<file path="src/rtl/hazard_controller.sv">
// Pipeline sequencing controller for the 5-stage LEGv8 datapath: load-use bubbles,
// taken-branch flushes, memory-busy freeze with timeout halt, and saturating perf counters.
module hazard_controller #(
    parameter int TIMEOUT = 16,
    parameter int CNT_W   = 16
) (
    input  logic             clk_i,
    input  logic             reset_i,
    input  logic [4:0]       id_rn_i,
    input  logic [4:0]       id_rm_i,
    input  logic             id_uses_rn_i,
    input  logic             id_uses_rm_i,
    input  logic [4:0]       ex_rd_i,
    input  logic             ex_regwe_i,
    input  logic             ex_memread_i,
    input  logic             ex_branch_taken_i,
    input  logic             mem_busy_i,
    output logic             pc_we_o,
    output logic             ifid_we_o,
    output logic             ifid_flush_o,
    output logic             idex_we_o,
    output logic             idex_bubble_o,
    output logic             exmem_we_o,
    output logic             memwb_we_o,
    output logic             halted_o,
    output logic             mem_err_o,
    output logic [CNT_W-1:0] stall_cycles_o,
    output logic [CNT_W-1:0] flush_count_o
);

    typedef enum logic [1:0] {
        RUN  = 2'd0,
        WAIT = 2'd1,
        HALT = 2'd2
    } state_t;

    localparam logic [7:0] WAIT_LAST = 8'(TIMEOUT - 1);

    state_t           state_q, state_d;
    logic [7:0]       wait_cnt_q, wait_cnt_d;
    logic             mem_err_q, mem_err_d;
    logic [CNT_W-1:0] stall_q, stall_d;
    logic [CNT_W-1:0] flush_q, flush_d;
    logic             load_use;

    // XZR (X31) is never a real producer, so it can never create a hazard.
    assign load_use = ex_memread_i && ex_regwe_i && (ex_rd_i != 5'd31) &&
                      ((id_uses_rn_i && (id_rn_i == ex_rd_i)) ||
                       (id_uses_rm_i && (id_rm_i == ex_rd_i)));

    always_comb begin
        pc_we_o       = 1'b0;
        ifid_we_o     = 1'b0;
        ifid_flush_o  = 1'b0;
        idex_we_o     = 1'b0;
        idex_bubble_o = 1'b0;
        exmem_we_o    = 1'b0;
        memwb_we_o    = 1'b0;
        halted_o      = 1'b0;
        if (!reset_i) begin
            unique case (state_q)
                RUN, WAIT: begin
                    if (!mem_busy_i) begin
                        pc_we_o    = 1'b1;
                        ifid_we_o  = 1'b1;
                        idex_we_o  = 1'b1;
                        exmem_we_o = 1'b1;
                        memwb_we_o = 1'b1;
                        if (ex_branch_taken_i) begin
                            ifid_flush_o  = 1'b1;
                            idex_bubble_o = 1'b1;
                        end else if (load_use) begin
                            pc_we_o       = 1'b0;
                            ifid_we_o     = 1'b0;
                            idex_bubble_o = 1'b1;
                        end
                    end
                end
                HALT:    halted_o = 1'b1;
                default: halted_o = 1'b0;
            endcase
        end
    end

    assign mem_err_o      = mem_err_q;
    assign stall_cycles_o = stall_q;
    assign flush_count_o  = flush_q;

    always_comb begin
        state_d    = state_q;
        wait_cnt_d = wait_cnt_q;
        mem_err_d  = mem_err_q;
        stall_d    = stall_q;
        flush_d    = flush_q;
        unique case (state_q)
            RUN: begin
                if (mem_busy_i) begin
                    state_d    = WAIT;
                    wait_cnt_d = 8'd1;
                end
            end
            WAIT: begin
                if (!mem_busy_i) begin
                    state_d    = RUN;
                    wait_cnt_d = 8'd0;
                end else if (wait_cnt_q == WAIT_LAST) begin
                    state_d   = HALT;
                    mem_err_d = 1'b1;
                end else begin
                    wait_cnt_d = wait_cnt_q + 8'd1;
                end
            end
            default: state_d = HALT;
        endcase
        // HALT drives pc_we low too, but those cycles are not stalls.
        if ((state_q != HALT) && !pc_we_o && (stall_q != '1)) begin
            stall_d = stall_q + 1'b1;
        end
        if (ifid_flush_o && (flush_q != '1)) begin
            flush_d = flush_q + 1'b1;
        end
    end

    always_ff @(posedge clk_i or posedge reset_i) begin
        if (reset_i) begin
            state_q    <= RUN;
            wait_cnt_q <= 8'd0;
            mem_err_q  <= 1'b0;
            stall_q    <= '0;
            flush_q    <= '0;
        end else begin
            state_q    <= state_d;
            wait_cnt_q <= wait_cnt_d;
            mem_err_q  <= mem_err_d;
            stall_q    <= stall_d;
            flush_q    <= flush_d;
        end
    end

endmodule

</file>
<file path="config.mk">
export PLATFORM = asap7
export DESIGN_NAME = hazard_controller
export DESIGN_NICKNAME = d
export VERILOG_FILES = /design/src/rtl/hazard_controller.sv
export SDC_FILE = /design/constraint.sdc
export NUM_CORES = 1
export LEC_CHECK = 0
export BUFFER_PORTS_ARGS = -buffer_cell BUFx2_ASAP7_75t_R
export CORE_ASPECT_RATIO = 2
export CORE_UTILIZATION = 50
export CORNER = WC
export CTS_CLUSTER_SIZE = 25
export DETAILED_ROUTE_END_ITERATION = 8
export MAX_ROUTING_LAYER = M5
export PLACE_DENSITY = 0.8
export SLEW_MARGIN = 30
export SYNTH_ARGS = -nofsm -noshare
export SYNTH_HDL_FRONTEND = slang
export SYNTH_SLANG_ARGS = --single-unit
</file>
<file path="constraint.sdc">
# times in ps, capacitances in fF
create_clock -name clk_i -period 1590 [get_ports clk_i]
set_input_delay 238.5 -clock clk_i [delete_from_list [all_inputs] [get_ports clk_i]]
set_output_delay 238.5 -clock clk_i [all_outputs]
set_load 2 [all_outputs]
</file>
==> results_dict.tcl, run 1 <==
set metrics [dict create \
    startpoint_type "primary input" \
    cts.path.max_buffers 2 \
    finalHoldViolations 0 \
    area_growth_pct 25.43 \
    yosysSeqAreaShare_pct 45.71 \
    clock-sinks 43 \
    cts_made_buffers 5 \
    ir_worst_vdd_mv 0.4321 \
    synth.avg_cell_area_sq_um 0.1410 \
    dpl.hpwl_um 531.3 \
    drtAntennaViolNets 0 \
    drt_wl_total_um 643 \
    viasPerCell 5.588 \
    cts_resized 0 \
    rows 43 \
    cp_data_arrival_time_ps 537 \
    final_cell_mix "BUFx2 (64), INVx1 (53), DFFASRHQNx1 (43), TIEHIx1 (43), XNOR2x2 (21)" \
    ctsHtreeMaxLevel 2 \
    drive_gt1_share_pct 34.08 \
    post_drt_wl_per_cell_um 1.448 \
    worstHoldStart "mem_err_o" \
    yosysWarnings 1 \
    post-cts-setup-buffer-count 0 \
    clkPwrFrac_pct 44.3 \
    switching_share_pct 27.12 \
    io_pins 64 \
    outcome "finished clean" \
    fin_nets 380 \
    reg2regPathDepth 7 \
    first_iter_violations 59 \
    p_leak_nw 478.8 \
    final_util_pct 64.86 \
    dr_total_vias 2481 \
    holdPathStages 1 \
    tightest_slew_ps 200.5 \
    combinationalPowerShare_pct 10.7 \
    p_switching_uw 9.960 \
    rsz0062_at_grt "false" \
    io_buffers 63 \
    clk_pin_slew_ps 35 \
    r2r-start "stall_cycles_o[0]" \
    critPathRequiredTime_ps 1352 \
    die_y_um 13.94 \
    setup_viol 0 \
    coreArea_sq_um 68.96 \
    first_pass_iters 3 \
    p_int_uw 26.29 \
    final_common_cell "BUFx2" \
    initial_core_util_pct 51.71 \
    cap_violations 0 \
    drc_errors 0 \
    tns_ps 0 \
    power_frac_seq_pct 45.0 \
    clock_latency_ps 83 \
    n_fill_cell 381 \
    fin_crit_ps 775.8 \
    grt_pass1_vias 2391 \
    max_freq_ghz 1.289 \
    p_per_area_mw_per_mm2 821.2 \
    wl_m2_um 199 \
    cts_tree "built" \
    slew_viol_final 0 \
    r2r_slack_ps 992 \
    min_to "mem_err_o" \
    postSynthCellCount 253 \
    die_w_um 7.971 \
    worst_slack_ps 814.2 \
    grt_pass1_wl_mm 1.061 \
    finalCritPeriodShare_pct 48.79 \
    dp_slack_ps 812.9 \
    critical_path.max_fanout 5 \
    synth_cell_types 28 \
    holdCritPathClass "register to register" \
    ys_seq_elements 43 \
    design.die.area_sq_um 111.1 \
    antenna_cells 0 \
    totalPowerFinal_uw 36.73 \
    reg2reg_to "stall_cycles_o[13]" \
    holdBufCountCts 0 \
    wl_m3_um 356 \
    routabilityCongestion 0.5537 \
    grt_start_max_net_pins 31 \
    crit_type "primary input to output pin" \
    overflow 0 \
    track_usage_pct 9.941 \
    cts-root-buf "BUFx4" \
    slew_headroom_pct 37.35 \
    wl_m4_um 38 \
    syn_area_sq_um 35.66 \
    fin_worst_skew_ps 6.527 \
    endpoint_kind "output pin" \
]
==> per-stage QoR <==
step / cell area [sq um] / hold slack, ps / instances
2_1_floorplan: 37.50 / 77.85 / 295
3_3_place_gp: 43.77 / 82.86 / 436
3_5_place_dp: 43.77 / 84.17 / 436
4_1_cts: 44.73 / 83.61 / 444
5_1_grt: 44.73 / 87.98 / 444
6_report: 44.73 / 82.20 / 444
==> cells in the mapped netlist <==
master       count  share of area (%)
OR4x2            2               0.65
AOI211x1         1               0.49
OR2x2            8                2.0
BUFx2            7                1.4
BUFx6f           1               0.41
OR5x1            3               0.98
OR3x1           16                3.9
OR4x1           11                3.1
AND3x1           8                2.0
AO21x1          14                3.4
INVx1           54                6.6
AND3x2           1               0.29
XNOR2x2         21                9.4
AND4x1           4                1.1
TIEHIx1          1               0.12
OA21x2           1               0.29
DFFASRHQNx1     43                 46
OAI21x1          7                2.3
NOR2x1          13                3.2
NAND2x1          6                1.5
AOI21x1          9                2.9
BUFx12f          1               0.74
XOR2x2           6                2.7
AND2x2           7                1.7
XNOR2x1          2               0.98
OA211x2          1               0.33
AND4x2           2               0.65
AO32x1           3               0.98
==> registers in the layout, indices dropped and copies added (netlist names) <==
signal / flops
flush_count_o: 16
stall_cycles_o: 16
state_q: 2
mem_err_o: 1
wait_cnt_q: 8
==> critical path, stage by stage <==
cell and delay, ps:
BUFx2 30, XOR2x2 41, OR4x1 57, OR3x1 52
AOI211x1 32, NOR2x1 39, BUFx2 46
==> cell type report <==
cell class	count	area, sq um	share of cell area [%]
clock inverters	1	0.07290	0.1630
flip-flops and latches	43	16.30	36.44
clock buffers	7	0.8894	1.988
multi-input cells	146	16.04	35.85
tie cells	43	1.881	4.205
well taps	86	2.508	5.606
repair buffers	64	4.666	10.43
inverters	54	2.377	5.313
==> cell families after synthesis <==
group	Yosys count	synth area share (%)
flip-flops	43	45.71
buffers and inverters	63	9.199
other	1	0.1226
AND/OR/NAND/NOR	81	21.10
XOR/XNOR	29	13.12
AO/OA/AOI/OAI	36	10.75
==> power groups by stage <==
stage	Combinational [mW]	Sequential [mW]	Clock, mW
after floorplan	0.00259	0.0171	0
after global placement	0.00388	0.0170	0
after detailed placement	0.00392	0.0170	0
after CTS	0.00392	0.0165	0.0165
after global routing	0.00415	0.0165	0.0172
final	0.00393	0.0165	0.0163
==> metal layers <==
metal	vias up	track usage [%]	share of wire, %
M3	108	16.65	55
M7	-	-	0
M6	0	-	0
M2	1359	13.49	31
M1	971	-	-
M5	0	4.510	7.5
M4	43	2.318	5.9
==> how the worst max path moves through the flow <==
stage	slack, ps	startpoint	to	cells past startpoint
final	814	ex_rd_i[2]	ifid_we_o	7
after global routing	802	ex_rd_i[0]	ifid_we_o	7
after CTS	813	ex_rd_i[0]	ifid_we_o	7
after detailed placement	813	ex_rd_i[2]	ifid_we_o	7
after global placement	815	ex_rd_i[0]	pc_we_o	7
after floorplan	811	reset_i	halted_o	2
Power figures use the tool's default switching activity.
==> run 2: changes to the inputs <==
- PLACE_DENSITY: 0.8 -> 0.83
- clock period: 1590 -> 650 ps (I/O delays scaled with it)
==> run 2 against run 1 <==
Net effect: critical path depth unchanged; sequential cell count unchanged; register-to-register slack got worse by 930 ps; critical endpoint is now stall_cycles_o[13]; highest routed layer unchanged; sequential power grew 140%; first-iteration DRC count is 15% lower; clock-buffer cell count shrank 2; critical path type is now register to register; hold slack worse by 55 ps; wire length is 0.62% higher.
==> results_dict.tcl, run 2 (same netlist as run 1, synthesis figures left out) <==
set metrics [dict create \
    outcome "finished clean" \
    grt_pass1_wl_mm 1.100 \
    fin_worst_skew_ps 5.584 \
    first_pass_iters 4 \
    viasPerCell 5.450 \
    coreArea_sq_um 68.96 \
    area_growth_pct 24.86 \
    r2r_slack_ps 60 \
    ir_worst_vdd_mv 0.6545 \
    grt_start_max_net_pins 34 \
    clock_latency_ps 83 \
    crit_path_top_delay_cell "DFFASRHQNx1" \
    holdCritPathClass "primary input to asynchronous set/reset pin" \
    cp_data_arrival_time_ps 646 \
    holdBufCountCts 0 \
    drtAntennaViolNets 0 \
    first_iter_violations 50 \
    critPathRequiredTime_ps 706 \
    critPathBufInv 0 \
    finalHoldViolations 0 \
    grt.busiest_layer "M3" \
    reg2regPathDepth 7 \
    finalCritPeriodShare_pct 90.75 \
    tns_ps 0 \
    slew_viol_final 0 \
    final_cell_mix "BUFx2 (63), INVx1 (53), DFFASRHQNx1 (43), TIEHIx1 (43), XNOR2x2 (21)" \
    final_util_pct 64.57 \
    tightest_slew_ps 156.2 \
    rows 43 \
    cts-root-buf "BUFx4" \
    cap_violations 0 \
    drt_wl_total_um 647 \
    endpoint_kind "register" \
    dpl.hpwl_um 533 \
    post-cts-setup-buffer-count 0 \
    cts_resized 0 \
    overflow 0 \
    grt_pass1_vias 2553 \
    r2r-start "stall_cycles_o[0]" \
    startpoint_type "register" \
    crit_chain "OR4x2 -> OR2x2 -> OR3x1 -> OR5x1 -> OA211x2 -> AND3x1 -> XNOR2x2" \
    antenna_cells 0 \
    p_leak_nw 474.2 \
    cts_made_buffers 5 \
    use_m3_pct 18.23 \
    post_drt_wl_per_cell_um 1.457 \
    rsz0062_at_grt "false" \
    setup_viol 0 \
    io_buffers 63 \
    clk_pin_slew_ps 38 \
    cts.path.max_buffers 2 \
    drive_gt1_share_pct 34.08 \
    crit_type "register to register" \
    p_per_area_mw_per_mm2 1851 \
    io_pins 64 \
    final_common_cell "BUFx2" \
    die_y_um 13.94 \
    routabilityCongestion 0.5513 \
    crit_family "simple AND/OR/NAND/NOR gates" \
    die_w_um 7.971 \
    max_freq_ghz 1.695 \
    clock-sinks 43 \
    track_usage_pct 10.28 \
    reg2reg_to "stall_cycles_o[13]" \
    grt_use_m2_pct 12.89 \
    initial_core_util_pct 51.71 \
    drc_errors 0 \
    fin_nets 380 \
    worst_path_largest_cell_delay_ps 118 \
    design.die.area_sq_um 111.1 \
    critical_path.max_fanout 16 \
    slew_headroom_pct 51.19 \
    fin_crit_ps 589.9 \
    grtUsagem4_pct 2.593 \
    cts_tree "built" \
    dr_total_vias 2420 \
    ctsHtreeMaxLevel 2 \
]
[run 2: cell count changes in the layout (fill, tap and decap cells not counted), sizes merged]
cell,previous run,this run
BUF,71,69
INV,55,57
[run 2: worst register-to-register path, stage delays in order (launching register included)]
cell	delay [ps]
DFFASRHQNx1	118
OR4x2	82
OR2x2	44
OR3x1	54
OR5x1	74
OA211x2	96
AND3x1	52
XNOR2x2	46
[run 2: per-stage QoR]
step | area (sq um) | worst slack (ps) | hold WS (ps) | std cells | power, mW
after floorplan | 37.50 | 99.15 | 77.85 | 295 | 0.04748
after global placement | 43.77 | 72.77 | 82.76 | 436 | 0.05047
after detailed placement | 43.77 | 64.08 | 83.38 | 436 | 0.05060
after CTS | 44.51 | 60.42 | 25.94 | 444 | 0.08309
after global routing | 44.53 | 45.07 | 23.99 | 444 | 0.08567
final | 44.53 | 60.09 | 26.73 | 444 | 0.08241
[run 2: layer usage]
layer  routed length [um]  vias to the layer above
M2                    187                     1293
M5                     41                        0
M7                      0                        -
M6                      0                        0
M4                     45                       41
M3                    371                      115
M1                      -                      971
[run 2: worst max-delay path by stage]
stage	to	start	cells after the start	slack (ps)
6_report	stall_cycles_o[13]	stall_cycles_o[0]	7	60
5_1_grt	stall_cycles_o[13]	stall_cycles_o[0]	7	45
4_1_cts	stall_cycles_o[13]	stall_cycles_o[0]	7	60
3_5_place_dp	stall_cycles_o[6]	stall_cycles_o[0]	7	64
3_3_place_gp	stall_cycles_o[6]	stall_cycles_o[0]	7	73
2_1_floorplan	stall_cycles_o[10]	stall_cycles_o[0]	9	99
[run 2: report_power, final]
| group | internal, mW | total (mW) | switching [mW] |
|---|---|---|---|
| combinational | 0.00393 | 0.00915 | 0.00485 |
| clock | 0.0126 | 0.0330 | 0.0205 |
| sequential | 0.0399 | 0.0402 | 0.000224 |
[run 2: final cells by class]
class | instances | area, sq um
clock buffer | 5 | 0.5103
clock inverter | 3 | 0.2333
fill | 379 | 24.44
inverter | 54 | 2.377
multi-input combinational | 146 | 16.04
sequential | 43 | 16.30
tap | 86 | 2.508
tie | 43 | 1.881
timing repair buffer | 64 | 4.680
==> run 3: changes to the inputs <==
- ABC_AREA: unset -> 1
- PLACE_DENSITY: 0.83 -> 0.81
- SKIP_CTS_REPAIR_TIMING: unset -> 1
==> run 3 against run 2 <==
Net effect: worst setup slack better by 42 ps; sequential cell count stayed put; design area is 22% higher; largest cell class is now multi-input combinational cells; largest power group unchanged.
==> results_dict.tcl, run 3 <==
set metrics [dict create \
    outcome "finished clean" \
    final_common_cell "BUFx2" \
    power_frac_seq_pct 45.3 \
    hold_ws_ps 26.42 \
    final_cell_mix "BUFx2 (66), INVx1 (54), OAI21x1 (49)" \
    setup_viol 0 \
    synth-compound-area-share_pct 20.62 \
    p_per_area_mw_per_mm2 1526 \
    fin_worst_skew_ps 5.952 \
    wl_m4_um 64 \
    rows 49 \
    worst_slack_ps 102.5 \
    die_y_um 15.39 \
    synth.avg_cell_area_sq_um 0.1367 \
    yosysTopAreaCellShare_pct 36.36 \
    ys_seq_elements 43 \
    finalHoldViolations 0 \
    slew_viol_final 0 \
    max_freq_ghz 1.827 \
    reg2regPathDepth 9 \
    cp_data_arrival_time_ps 450 \
    viasPerCell 5.670 \
    endpoint_kind "output pin" \
    r2r-start "flush_count_o[0]" \
    yosysSeqAreaShare_pct 36.36 \
    synth_most_common_cell "INVx1" \
    critPathRequiredTime_ps 553 \
    design.die.area_sq_um 133.8 \
    finalCritPeriodShare_pct 84.23 \
    clock-sinks 43 \
    worst_setup_path_startpoint "state_q[1]" \
    crit_type "register to output pin" \
    synthArstFlopShare_pct 100.0 \
    synth_cell_types 37 \
    fin_crit_ps 547.5 \
    io_buffers 63 \
    p_switching_uw 27.90 \
    placed_area_sq_um 53.26 \
    drive_gt1_share_pct 33.03 \
    rsz0062_at_grt "false" \
    dr_total_vias 3028 \
    synth_comb_area_leader "simple AND/OR/NAND/NOR gates" \
    wl_m3_um 449 \
    r2r_slack_ps 130 \
    drc_errors 0 \
    area_growth_pct 21.10 \
    grt_pass1_vias 3059 \
    p_leak_nw 617.8 \
    route.top_layer_used "M5" \
    clk_pin_slew_ps 40 \
    slew_headroom_pct 55.08 \
    p_int_uw 54.35 \
    grt_start_max_net_pins 32 \
    startpoint_type "register" \
    n_fill_cell 495 \
    tightest_slew_ps 143.7 \
    coreArea_sq_um 87.87 \
    synth-main-ff-cell "DFFASRHQNx1" \
    drtAntennaViolNets 0 \
    clkPwrFrac_pct 40.4 \
    yosys.area_share.simple_pct 21.56 \
    synth_common_cells "INVx1 (54), OAI21x1 (49), DFFASRHQNx1 (43)" \
    track_usage_pct 10.01 \
    initial_core_util_pct 51.02 \
    routabilityCongestion 0.6134 \
    io_pins 64 \
    die_w_um 8.695 \
    cts_made_buffers 5 \
    synth-xor-area-share_pct 11.80 \
    ir_worst_vdd_mv 0.6866 \
    final_cell_area_sq_um 54.30 \
    fin_nets 458 \
    wl_m2_um 247 \
    first_pass_iters 4 \
    switching_share_pct 33.67 \
    overflow 0 \
    first_iter_violations 75 \
    synth_fa_ha_area_share_pct 0 \
    yosysWarnings 1 \
    postSynthCellCount 328 \
    syn_area_sq_um 44.83 \
    antenna_cells 0 \
    clock_latency_ps 83 \
    drt_wl_total_um 797 \
    grt_pass1_wl_mm 1.342 \
    ctsHtreeMaxLevel 2 \
    dp_slack_ps 123.1 \
    post_drt_wl_per_cell_um 1.493 \
    holdCritPathClass "primary input to asynchronous set/reset pin" \
    combinationalPowerShare_pct 14.3 \
    dpl.hpwl_um 660.5 \
    yosysTopAreaCell "DFFASRHQNx1" \
    cts-root-buf "BUFx4" \
    cts_tree "built" \
    critical_path.max_fanout 9 \
    tns_ps 0 \
    cts.path.max_buffers 2 \
    cap_violations 0 \
    synthTopCellsByArea "DFFASRHQNx1 (36%), OAI21x1 (13%), XOR2x2 (9.7%)" \
]
run 3: layout make-up:
type	instances	area [sq um]	share of cell area [%]
multi-input cells	208	24.20	44.58
inverters	65	3.120	5.747
tie cells	43	1.881	3.464
well taps	98	2.858	5.263
clock inverters	3	0.2333	0.4296
clock buffers	5	0.5103	0.9398
flip-flops and latches	43	16.30	30.02
repair buffers	69	5.190	9.560
run 3: metal layers:
layer / vias to the layer above / GRT usage, %
M1: 1199 / -
M7: - / -
M3: 135 / 17.23
M2: 1662 / 13.57
M4: 32 / 2.833
M5: 0 / 3.488
M6: 0 / -
run 3: final timing paths:
| kind | end |
|---|---|
| max | pc_we_o |
| min | wait_cnt_q[6] |
| max reg2reg | flush_count_o[13] |
| min reg2reg | mem_err_o |
| max in group asynchronous | stall_cycles_o[14] |
| min in group clk_i | state_q[0] |
run 3: kinds of logic after synthesis:
kind of cell | count (synthesis)
xor gates and xnor gates | 33
other | 1
DFF | 43
and+or+nand+nor | 95
buffers and inverters | 76
AOI/OAI and AO/OA | 80
run 3: through the flow:
step                power [mW]  util, %  instances
global placement       0.05003    60.61        524
detailed placement     0.05015    60.61        524
finish                 0.08286    61.79        534
CTS                    0.08288    61.46        532
global route           0.08585    61.79        534
floorplan              0.04678        -        370
run 3: power by group through the flow:
| stage | sequential (mW) | combinational [mW] | clock (mW) |
|---|---|---|---|
| 3_3_place_gp | 0.0387 | 0.0113 | 0 |
| 2_1_floorplan | 0.0387 | 0.00806 | 0 |
| 6_report | 0.0375 | 0.0119 | 0.0335 |
| 3_5_place_dp | 0.0387 | 0.0114 | 0 |
| 4_1_cts | 0.0375 | 0.0114 | 0.0340 |
| 5_1_grt | 0.0375 | 0.0126 | 0.0357 |
run 3: worst max-delay path: stages, from the launching register on:
cell and delay, ps:
DFFASRHQNx1 126, AND3x1 78, INVx1 29, AOI21x1 71, BUFx2 59
